--- src/rtl/ahb_pkg.sv ---
// Shared AHB-Lite definitions for the data-phase slave front end.
// Holds transfer/response encodings, default region bases and the FSM state type.
package ahb_pkg;

  typedef enum logic [1:0] {
    HT_IDLE   = 2'b00,
    HT_BUSY   = 2'b01,
    HT_NONSEQ = 2'b10,
    HT_SEQ    = 2'b11
  } htrans_e;

  localparam logic HRESP_OKAY  = 1'b0;
  localparam logic HRESP_ERROR = 1'b1;

  localparam logic [7:0] RAM_BASE_DEF = 8'hB0;
  localparam logic [7:0] ROM_BASE_DEF = 8'hA0;

  typedef enum logic [2:0] {
    ST_IDLE,
    ST_ACCESS,
    ST_WAIT,
    ST_ERR1,
    ST_ERR2
  } dphase_state_e;

endpackage

--- src/rtl/ahb_slave_dphase_if.sv ---
// AHB-Lite address-phase and response signals seen by one slave.
interface ahb_slave_dphase_if;
  logic        hsel;
  logic [31:0] haddr;
  logic [1:0]  htrans;
  logic        hwrite;
  logic [2:0]  hsize;
  logic [3:0]  hprot;
  logic        hready_in;
  logic        hready_out;
  logic        hresp_out;

  modport master (
    output hsel, haddr, htrans, hwrite, hsize, hprot, hready_in,
    input  hready_out, hresp_out
  );

  modport slave (
    input  hsel, haddr, htrans, hwrite, hsize, hprot, hready_in,
    output hready_out, hresp_out
  );
endinterface

--- src/rtl/ahb_region_decode.sv ---
// Combinational region and error classification of an address-phase transfer.
// Alignment checking is compiled in only when AHB_ALIGN_CHECK_EN is defined.
module ahb_region_decode
  import ahb_pkg::*;
#(
  parameter logic [7:0] RAM_BASE = RAM_BASE_DEF,
  parameter logic [7:0] ROM_BASE = ROM_BASE_DEF
) (
  input  logic [7:0] region,
  input  logic       hwrite,
  input  logic       hprot0,
`ifdef AHB_ALIGN_CHECK_EN
  input  logic [2:0] hsize,
  input  logic [1:0] addr_lo,
`endif
  output logic       is_rom,
  output logic       is_err
);

  logic is_ram;
  logic base_err;
  logic misaligned;

  // ROM is read-only and rejects data (hprot[0]) accesses; RAM never errors
  always_comb begin
    is_rom   = (region == ROM_BASE);
    is_ram   = (region == RAM_BASE);
    base_err = !(is_rom || is_ram) || (is_rom && (hwrite || hprot0));
  end

`ifdef AHB_ALIGN_CHECK_EN
  always_comb begin
    case (hsize)
      3'd0:    misaligned = 1'b0;
      3'd1:    misaligned = addr_lo[0];
      3'd2:    misaligned = (addr_lo != 2'b00);
      default: misaligned = 1'b1;
    endcase
  end
`else
  assign misaligned = 1'b0;
`endif

  assign is_err = base_err || misaligned;

endmodule

--- src/rtl/ahb_slave_dphase.sv ---
// AHB-Lite slave data-phase sequencer: registers the address phase, inserts ROM
// wait states and drives the two-cycle ERROR response. Option: AHB_ALIGN_CHECK_EN.
module ahb_slave_dphase
  import ahb_pkg::*;
#(
  parameter int         ROM_WAIT = 1,
  parameter logic [7:0] RAM_BASE = RAM_BASE_DEF,
  parameter logic [7:0] ROM_BASE = ROM_BASE_DEF
) (
  input  logic                hclk,
  input  logic                hresetn,
  ahb_slave_dphase_if.slave   bus,
  output logic [31:0]         haddr_q,
  output logic                hwrite_q,
  output logic [3:0]          hprot_q,
  output logic [2:0]          hsize_q,
  output logic                muxsel,
  output logic                acc_valid
);

  dphase_state_e state;
  dphase_state_e state_nxt;
  dphase_state_e accept_state;
  logic [3:0]    wait_cnt;
  logic          can_accept;
  logic          trans_active;
  logic          accept;
  logic          is_rom;
  logic          is_err;

  ahb_region_decode #(
    .RAM_BASE (RAM_BASE),
    .ROM_BASE (ROM_BASE)
  ) u_decode (
    .region  (bus.haddr[31:24]),
    .hwrite  (bus.hwrite),
    .hprot0  (bus.hprot[0]),
`ifdef AHB_ALIGN_CHECK_EN
    .hsize   (bus.hsize),
    .addr_lo (bus.haddr[1:0]),
`endif
    .is_rom  (is_rom),
    .is_err  (is_err)
  );

  // A new address phase can only land while this slave is not stalling the bus
  always_comb begin
    trans_active = (htrans_e'(bus.htrans) inside {HT_NONSEQ, HT_SEQ});
    can_accept   = (state inside {ST_IDLE, ST_ACCESS, ST_ERR2});
    accept       = can_accept && bus.hsel && trans_active && bus.hready_in;
    if (is_err)
      accept_state = ST_ERR1;
    else if (is_rom && (ROM_WAIT > 0))
      accept_state = ST_WAIT;
    else
      accept_state = ST_ACCESS;
  end

  always_comb begin
    state_nxt = state;
    case (state)
      ST_IDLE, ST_ACCESS, ST_ERR2: state_nxt = accept ? accept_state : ST_IDLE;
      ST_WAIT:                     state_nxt = (wait_cnt <= 4'd1) ? ST_ACCESS : ST_WAIT;
      ST_ERR1:                     state_nxt = ST_ERR2;
      default:                     state_nxt = ST_IDLE;
    endcase
  end

  // Bus response and strobe are registered from the next state so they are glitch-free
  always_ff @(posedge hclk or negedge hresetn) begin
    if (!hresetn) begin
      state          <= ST_IDLE;
      wait_cnt       <= 4'd0;
      haddr_q        <= 32'd0;
      hwrite_q       <= 1'b0;
      hprot_q        <= 4'd0;
      hsize_q        <= 3'd0;
      muxsel         <= 1'b0;
      acc_valid      <= 1'b0;
      bus.hready_out <= 1'b1;
      bus.hresp_out  <= HRESP_OKAY;
    end else begin
      state          <= state_nxt;
      acc_valid      <= (state_nxt == ST_ACCESS);
      bus.hready_out <= !(state_nxt inside {ST_WAIT, ST_ERR1});
      bus.hresp_out  <= (state_nxt inside {ST_ERR1, ST_ERR2}) ? HRESP_ERROR : HRESP_OKAY;
      if (state_nxt == ST_WAIT && state != ST_WAIT)
        wait_cnt <= 4'(ROM_WAIT);
      else if (state == ST_WAIT)
        wait_cnt <= wait_cnt - 4'd1;
      if (accept) begin
        haddr_q  <= bus.haddr;
        hwrite_q <= bus.hwrite;
        hprot_q  <= bus.hprot;
        hsize_q  <= bus.hsize;
        muxsel   <= is_rom;
      end
    end
  end

endmodule

--- src/flat_wrapper.sv ---
// flat-port wrapper written by rule: the top's interface ports become plain ports
module ahb_slave_dphase_flat import ahb_pkg::*;
#(
  parameter int         ROM_WAIT = 1,
  parameter logic [7:0] RAM_BASE = RAM_BASE_DEF,
  parameter logic [7:0] ROM_BASE = ROM_BASE_DEF
)
  (hclk, hresetn, haddr_q, hwrite_q, hprot_q, hsize_q, muxsel, acc_valid, bus_hsel, bus_haddr, bus_htrans, bus_hwrite, bus_hsize, bus_hprot, bus_hready_in, bus_hready_out, bus_hresp_out);
  ahb_slave_dphase_if bus_i ();
  input  logic hclk;
  input  logic hresetn;
  output logic [31:0] haddr_q;
  output logic hwrite_q;
  output logic [3:0] hprot_q;
  output logic [2:0] hsize_q;
  output logic muxsel;
  output logic acc_valid;
  input wire logic [$bits(bus_i.hsel)-1:0] bus_hsel;
  input wire logic [$bits(bus_i.haddr)-1:0] bus_haddr;
  input wire logic [$bits(bus_i.htrans)-1:0] bus_htrans;
  input wire logic [$bits(bus_i.hwrite)-1:0] bus_hwrite;
  input wire logic [$bits(bus_i.hsize)-1:0] bus_hsize;
  input wire logic [$bits(bus_i.hprot)-1:0] bus_hprot;
  input wire logic [$bits(bus_i.hready_in)-1:0] bus_hready_in;
  output wire logic [$bits(bus_i.hready_out)-1:0] bus_hready_out;
  output wire logic [$bits(bus_i.hresp_out)-1:0] bus_hresp_out;
  assign bus_i.hsel = bus_hsel;
  assign bus_i.haddr = bus_haddr;
  assign bus_i.htrans = bus_htrans;
  assign bus_i.hwrite = bus_hwrite;
  assign bus_i.hsize = bus_hsize;
  assign bus_i.hprot = bus_hprot;
  assign bus_i.hready_in = bus_hready_in;
  assign bus_hready_out = bus_i.hready_out;
  assign bus_hresp_out = bus_i.hresp_out;
  ahb_slave_dphase #(.ROM_WAIT(ROM_WAIT), .RAM_BASE(RAM_BASE), .ROM_BASE(ROM_BASE)) u_core (.hclk(hclk), .hresetn(hresetn), .bus(bus_i), .haddr_q(haddr_q), .hwrite_q(hwrite_q), .hprot_q(hprot_q), .hsize_q(hsize_q), .muxsel(muxsel), .acc_valid(acc_valid));
endmodule
--- config.mk ---
export PLATFORM = asap7
export DESIGN_NAME = ahb_slave_dphase_flat
export DESIGN_NICKNAME = d
export VERILOG_FILES = /design/src/rtl/ahb_pkg.sv /design/src/rtl/ahb_slave_dphase_if.sv /design/src/rtl/ahb_region_decode.sv /design/src/rtl/ahb_slave_dphase.sv /design/src/flat_wrapper.sv
export SDC_FILE = /design/constraint.sdc
export NUM_CORES = 1
export LEC_CHECK = 0
export BUFFER_PORTS_ARGS = -buffer_cell BUFx4_ASAP7_75t_R
export CORE_UTILIZATION = 51
export CORNER = BC
export DETAILED_ROUTE_END_ITERATION = 10
export GPL_TIMING_DRIVEN = 0
export PLACE_DENSITY = 0.86
export SETUP_SLACK_MARGIN = 5.0
export SYNTH_ARGS = -nofsm -noshare
export SYNTH_HDL_FRONTEND = slang
export SYNTH_SLANG_ARGS = --single-unit
--- constraint.sdc ---
# times in ps, capacitances in fF
create_clock -name hclk -period 190 [get_ports hclk]
set_clock_uncertainty 5 [all_clocks]
set_input_delay 57 -clock hclk [delete_from_list [all_inputs] [get_ports hclk]]
set_output_delay 57 -clock hclk [all_outputs]
set_load 10 [all_outputs]
==> results of run 1 <==
-- per-stage QoR --
step	area, um^2	setup WS [ps]
floorplan	34.63	7.034
global placement	45.30	-19.17
detailed placement	45.30	-19.76
CTS	46.67	5.003
global route	48.00	0.2495
finish	48.00	4.239
-- worst min-delay path by stage --
stage | startpoint | endpoint | cells after the start
2_1_floorplan | hresetn | u_core.bus.hready_out | 0
3_3_place_gp | u_core.muxsel | u_core.muxsel | 1
3_5_place_dp | u_core.muxsel | u_core.muxsel | 1
4_1_cts | bus_haddr[28] | u_core.muxsel | 2
5_1_grt | bus_haddr[28] | u_core.muxsel | 2
6_report | hresetn | u_core.haddr_q[10] | 1
-- cell usage after synthesis (all sizes together) --
| master | instances |
|---|---|
| OAI21 | 1 |
| AOI21 | 3 |
| OR2 | 5 |
| OR4 | 3 |
| NOR2 | 1 |
| AND5 | 1 |
| AND2 | 39 |
| OA21 | 5 |
| DFFASRHQN | 51 |
| INV | 48 |
| OR5 | 1 |
| BUF | 9 |
| AO21 | 39 |
| XOR2 | 1 |
| NAND3 | 1 |
| TIEHI | 1 |
| AO32 | 2 |
| OAI22 | 1 |
| AND4 | 2 |
| AND3 | 3 |
| NAND2 | 2 |
-- area by class of cell --
class | count | area (um^2) | area share (%)
flip-flops and latches | 51 | 19.33 | 40.28
plain buffers | 9 | 0.7582 | 1.580
well taps | 58 | 1.691 | 3.524
tie cells | 51 | 2.231 | 4.648
inverters | 48 | 2.143 | 4.465
repair buffers | 90 | 10.56 | 21.99
clock buffers | 8 | 1.064 | 2.217
multi-input cells | 110 | 10.22 | 21.29
-- logic make-up (layout without fill, tap and decap cells) --
logic type | count (synthesis) | after routing | share of synthesized area, %
AOI/OAI and AO/OA | 51 | 51 | 14.74
xor gates and xnor gates | 1 | 1 | 0.4944
buffers and inverters | 57 | 155 | 8.764
DFF | 51 | 51 | 59.60
other | 1 | 51 | 0.1348
and+or+nand+nor | 58 | 58 | 16.27
-- placed cells by master, fill, tap and decap left out, types with 2 or more instances in the layout --
cell type / count
AND2x2: 39
AND3x1: 3
AND4x1: 2
AO21x1: 38
AO32x1: 2
AOI21x1: 3
BUFx12: 3
BUFx2: 11
BUFx3: 4
BUFx4: 46
BUFx4f: 15
BUFx6f: 28
DFFASRHQNx1: 51
INVx1: 45
INVx2: 3
NAND2x1: 2
OA21x2: 5
OR2x2: 5
OR4x1: 3
TIEHIx1: 51
-- where the power goes --
part	internal [mW]	switching [mW]	total, mW
sequential	0.612	0.0781	0.690
clock	0.143	0.127	0.270
combinational	0.516	0.797	1.31
total	1.27	1.00	2.27
-- sequential cells by signal, summed over array words and instances (netlist names) --
signal and count:
u_core.acc_valid 1, u_core.bus.hready_out 1, u_core.bus.hresp_out 1, u_core.haddr_q 32, u_core.hprot_q 4, u_core.hsize_q 3
u_core.hwrite_q 1, u_core.muxsel 1, u_core.state 3, u_core.wait_cnt 4
-- what timing repair did --
item	4_1_cts	5_1_grt
setup endpoints to repair	19	44
setup buffers	0	2
resized for setup	20	53
cloned	0	0
-- per-layer routing --
metal | vias up | wire [um]
M1 | 917 | -
M2 | 1262 | 224
M3 | 183 | 327
M4 | 53 | 86
M5 | 0 | 46
M6 | 0 | 0
M7 | - | 0
-- worst max-delay path: cells and delay by family (launching register included) --
family | cells | cell delay (ps)
buffers and inverters | 2 | 30
flip-flops | 1 | 51
==> results.sh, run 1 <==
export IMPL_crit_path_end="muxsel"
export IMPL_status="finished clean"
export IMPL_crit_start="u_core.muxsel"
export IMPL_clkTransAtPathRegs_ps=32
export IMPL_routed_wl_um=684
export IMPL_area_delta_synth_final_pct=47.95
export IMPL_drc=0
export IMPL_firstDrtPassIters=2
export IMPL_grt_pass1_vias=2344
export IMPL_first_iter_violations=55
export IMPL_r2r_slack_ps=10
export IMPL_final_cells=425
export IMPL_p_per_area_mw_per_mm2=47350
export IMPL_cts_root_buf="BUFx2"
export IMPL_vias_per_cell=5.682
export IMPL_synth_area_leaders="DFFASRHQNx1 (60%), AND2x2 (11%), AO21x1 (10%)"
export IMPL_ys_seq_elements=51
export IMPL_numClockSinks=51
export IMPL_synth_top_cell_area_share_pct=59.60
export IMPL_cp_end_kind="output port"
export IMPL_h_tree_depth=2
export IMPL_grt_setup_unrepaired="yes"
export IMPL_drtAntennaViolNets=0
export IMPL_reg2reg_to="u_core.muxsel"
export IMPL_crit_slowest_cell="DFFASRHQNx1"
export IMPL_reg2reg_depth=5
export IMPL_grt_max_degree=52
export IMPL_synth_cell_types=24
export IMPL_worstPathArrival_ps=124
export IMPL_globalRouteTotalUtil_pct=8.692
export IMPL_syn_area_per_cell_um2=0.1481
export IMPL_worstPathRequired_ps=128
export IMPL_min_period_ps=185.8
export IMPL_cts_buffer_depth=2
export IMPL_finalSetupViolCount=0
export IMPL_synth_top_cell_by_area="DFFASRHQNx1"
export IMPL_utilization_pct=77.22
export IMPL_core_area_um2=62.15
export IMPL_final_hold_violation_count=0
export IMPL_cts_buffers=5
export IMPL_use_m4_pct=3.615
export IMPL_ir_worst_vdd_mv=9.399
export IMPL_tightest_slew_ps=113.9
export IMPL_path_max_fanout=2
export IMPL_synthesis_instances=219
export IMPL_ios=90
export IMPL_globalplace_congestion=0.5137
export IMPL_grt_util_m3_pct=16.93
export IMPL_dp_cells=415
export IMPL_yosysWarnings=1
export IMPL_r2r_start="u_core.state[1]"
export IMPL_drive_gt1_share_pct=43.87
export IMPL_clock_latency_ps=43
export IMPL_drt_wirelength_per_cell_um=1.609
export IMPL_busiest_layer="M2"
export IMPL_fp_dieH_um=9.975
export IMPL_fin_nets=412
export IMPL_dp_final_hpwl_um=504.9
export IMPL_max_stage_delay_ps=51
export IMPL_setup_tns_ps=0
export IMPL_finalMaxSlewViolations=0
export IMPL_die_area_um2=99.50
export IMPL_p_leak_nw=24.74
export IMPL_synth_cell_area_um2=32.44
export IMPL_path_cells="INVx1 -> BUFx6f"
export IMPL_grt_overflow_total=0
export IMPL_antenna_cells=0
export IMPL_synth_seq_area_share_pct=59.60
export IMPL_hold_ws_ps=15.92
export IMPL_fp_dieW_um=9.975
export IMPL_fmax_mhz=5383
export IMPL_cts_tree="done"
export IMPL_crit_type="reg -> out"
export IMPL_ctsHoldBuffers=0
export IMPL_fillers=305
export IMPL_finalCritPeriodShare_pct=97.77
export IMPL_min_path_type="in -> async"
export IMPL_placementRows=29
export IMPL_start_kind="flip-flop"
export IMPL_total_power_mw=2.273
export IMPL_slew_headroom_pct=64.42
export IMPL_portBuffers=88
export IMPL_grt_pass1_wl_mm=1.102
export IMPL_m2_usage_pct=18.44
export IMPL_num_vias=2415
export IMPL_initial_core_util_pct=52.19
export IMPL_cap_viol_max_count=0
Power figures use the tool's default switching activity.
==> run 2: changes to the inputs <==
ABC_AREA = 1   (was default)
CORE_UTILIZATION = 46   (was 51)
PLACE_DENSITY = 0.82   (was 0.86)
SKIP_CTS_REPAIR_TIMING = 1   (was default)
clock period = 150 ps   (was 190 ps; I/O delays follow)
==> run 2 against run 1 <==
The flow now finishes with violations (setup timing); count of clock-buffer cells in the layout fell by 1; final cell count increased by 13%; largest power group unchanged; utilization decreased by 2.5 points; highest routed layer unchanged; critical path type is now reg -> reg; synthesized cell count increased by 9.1%.
==> results.sh, run 2 <==
export IMPL_synthesis_instances=239
export IMPL_routed_wl_um=741
export IMPL_num_vias=2629
export IMPL_drive_gt1_share_pct=35.80
export IMPL_cap_viol_max_count=0
export IMPL_ys_seq_elements=51
export IMPL_h_tree_depth=2
export IMPL_ir_worst_vdd_mv=13.77
export IMPL_min_path_type="in -> async"
export IMPL_grt_pass1_wl_mm=1.012
export IMPL_cts_root_buf="BUFx2"
export IMPL_placementRows=31
export IMPL_yosysMostFrequentCell="INVx1"
export IMPL_fp_dieW_um=10.58
export IMPL_globalRouteTotalUtil_pct=7.104
export IMPL_ys_top_cells_by_count="INVx1 (59), DFFASRHQNx1 (51), NOR2x1 (49)"
export IMPL_synth_seq_area_share_pct=57.16
export IMPL_drtAntennaViolNets=0
export IMPL_drt_wirelength_per_cell_um=1.541
export IMPL_reg2reg_to="u_core.wait_cnt[3]"
export IMPL_synth_cell_area_um2=33.83
export IMPL_yosysWarnings=1
export IMPL_slew_headroom_pct=67.05
export IMPL_syn_area_per_cell_um2=0.1415
export IMPL_layout_common_cells="INVx1 (58), DFFASRHQNx1 (51), TIEHIx1 (51)"
export IMPL_post_place_ws_ps=-38.13
export IMPL_p_per_area_mw_per_mm2=57260
export IMPL_r2r_start="u_core.state[2]"
export IMPL_fp_dieH_um=10.58
export IMPL_synth_ff_type="DFFASRHQNx1"
export IMPL_synth_adder_area_share_pct=0
export IMPL_setup_tns_ps=-1789
export IMPL_path_max_fanout=4
export IMPL_grt_pass1_vias=2229
export IMPL_crit_start="u_core.state[2]"
export IMPL_reg2reg_depth=7
export IMPL_fin_ws_ps=-29.61
export IMPL_final_area_um2=53.38
export IMPL_grt_overflow_total=0
export IMPL_fmax_mhz=5568
export IMPL_r2r_slack_ps=-30
export IMPL_clkTransAtPathRegs_ps=33
export IMPL_worstPathArrival_ps=205
export IMPL_antenna_cells=0
export IMPL_ios=90
export IMPL_synth_xor_area_share_pct=0
export IMPL_vias_per_cell=5.466
export IMPL_finalMaxSlewViolations=0
export IMPL_firstDrtPassIters=2
export IMPL_area_delta_synth_final_pct=57.80
export IMPL_final_hold_violation_count=0
export IMPL_hold_ws_ps=6.398
export IMPL_cts_tree="done"
export IMPL_yosys_area_share_simple_pct=18.49
export IMPL_min_period_ps=179.6
export IMPL_utilization_pct=74.74
export IMPL_largest_register="u_core.haddr_q"
export IMPL_place_area_um2=46.80
export IMPL_synth_cell_types=19
export IMPL_synth_top_cell_by_area="DFFASRHQNx1"
export IMPL_globalplace_congestion=0.5285
export IMPL_die_area_um2=111.8
export IMPL_largest_reg_flops=32
export IMPL_clock_latency_ps=41
export IMPL_drc=0
export IMPL_grt_setup_unrepaired="yes"
export IMPL_first_iter_violations=37
export IMPL_numClockSinks=51
export IMPL_synth_area_leaders="DFFASRHQNx1 (57%), NOR2x1 (13%), AO21x1 (10%)"
export IMPL_cts_buffers=5
export IMPL_finalSetupViolCount=92
export IMPL_p_leak_nw=28.03
export IMPL_portBuffers=88
export IMPL_crit_type="reg -> reg"
export IMPL_tightest_slew_ps=105.5
export IMPL_fin_nets=464
export IMPL_grt_max_degree=52
export IMPL_synth_comb_area_leader="simple AND/OR/NAND/NOR gates"
export IMPL_worstPathRequired_ps=175
export IMPL_cp_end_kind="flip-flop"
export IMPL_initial_core_util_pct=47.37
export IMPL_reg_top3="u_core.haddr_q x32, u_core.hprot_q x4, u_core.wait_cnt x4"
export IMPL_synth_top_cell_area_share_pct=57.16
export IMPL_start_kind="flip-flop"
export IMPL_dp_final_hpwl_um=502.1
export IMPL_cts_buffer_depth=2
export IMPL_failed_checks="setup timing"
export IMPL_core_area_um2=71.41
export IMPL_synth_async_reset_ratio_pct=100.0
export IMPL_synth_compound_area_share_pct=14.09
export IMPL_status="finished with violations"
export IMPL_finalCritPeriodShare_pct=119.7
export IMPL_final_common_cell="INVx1"
==> run 2: power by group <==
| part | internal (mW) | switching (mW) | leakage [nW] |
|---|---|---|---|
| Clock | 0.111 | 0.164 | 0.587 |
| Sequential | 0.752 | 0.134 | 5.83 |
| Combinational | 0.840 | 1.06 | 21.6 |
==> run 2: cells by family (layout without fill, tap and decap cells) <==
kind of cell    after synthesis  after routing
compound gates               51             51
buf+inv                      70            200
flops                        51             51
other cells                   1             51
simple gates                 66             66
==> run 2: worst max-delay path by stage <==
stage	to	slack, ps	depth (start not counted)
detailed placement	u_core.wait_cnt[0]	-38	9
floorplan	u_core.wait_cnt[0]	-19	8
CTS	u_core.wait_cnt[0]	-33	8
finish	u_core.wait_cnt[3]	-30	7
global placement	u_core.wait_cnt[0]	-37	9
global route	u_core.wait_cnt[3]	-34	7
==> run 2: per-stage QoR <==
| stage | power, mW | cells |
|---|---|---|
| 3_5_place_dp | 2.417 | 439 |
| 2_1_floorplan | 1.991 | 289 |
| 5_1_grt | 3.133 | 481 |
| 6_report | 3.057 | 481 |
| 4_1_cts | 2.683 | 447 |
| 3_3_place_gp | 2.405 | 439 |
==> run 2: layout make-up <==
cell class / instances / area [um^2]
tap: 62 / 1.808
fill: 350 / 18.04
tie: 51 / 2.231
clock buffer: 7 / 0.7144
timing repair buffer: 122 / 14.00
clock inverter: 1 / 0.08748
multi-input combinational: 117 / 11.21
buffer: 9 / 1.283
inverter: 61 / 2.712
sequential: 51 / 19.33
==> run 2: metal layers <==
layer  track usage, %  vias up  routed length [um]
M7                  0        -                   0
M6                  0        0                   0
M5              2.356        0                  28
M4              3.103       42                  86
M3              13.48      183                 374
M2              16.07     1394                 251
M1                  -     1010                   -
==> run 2: worst max-delay path: stages (launching register included) <==
cell and delay (ps):
DFFASRHQNx1 54, BUFx3 20, NAND3x2 15, NOR2x1 14
NAND2x1 19, NOR2x1 13, OR2x2 18, OAI21x1 8
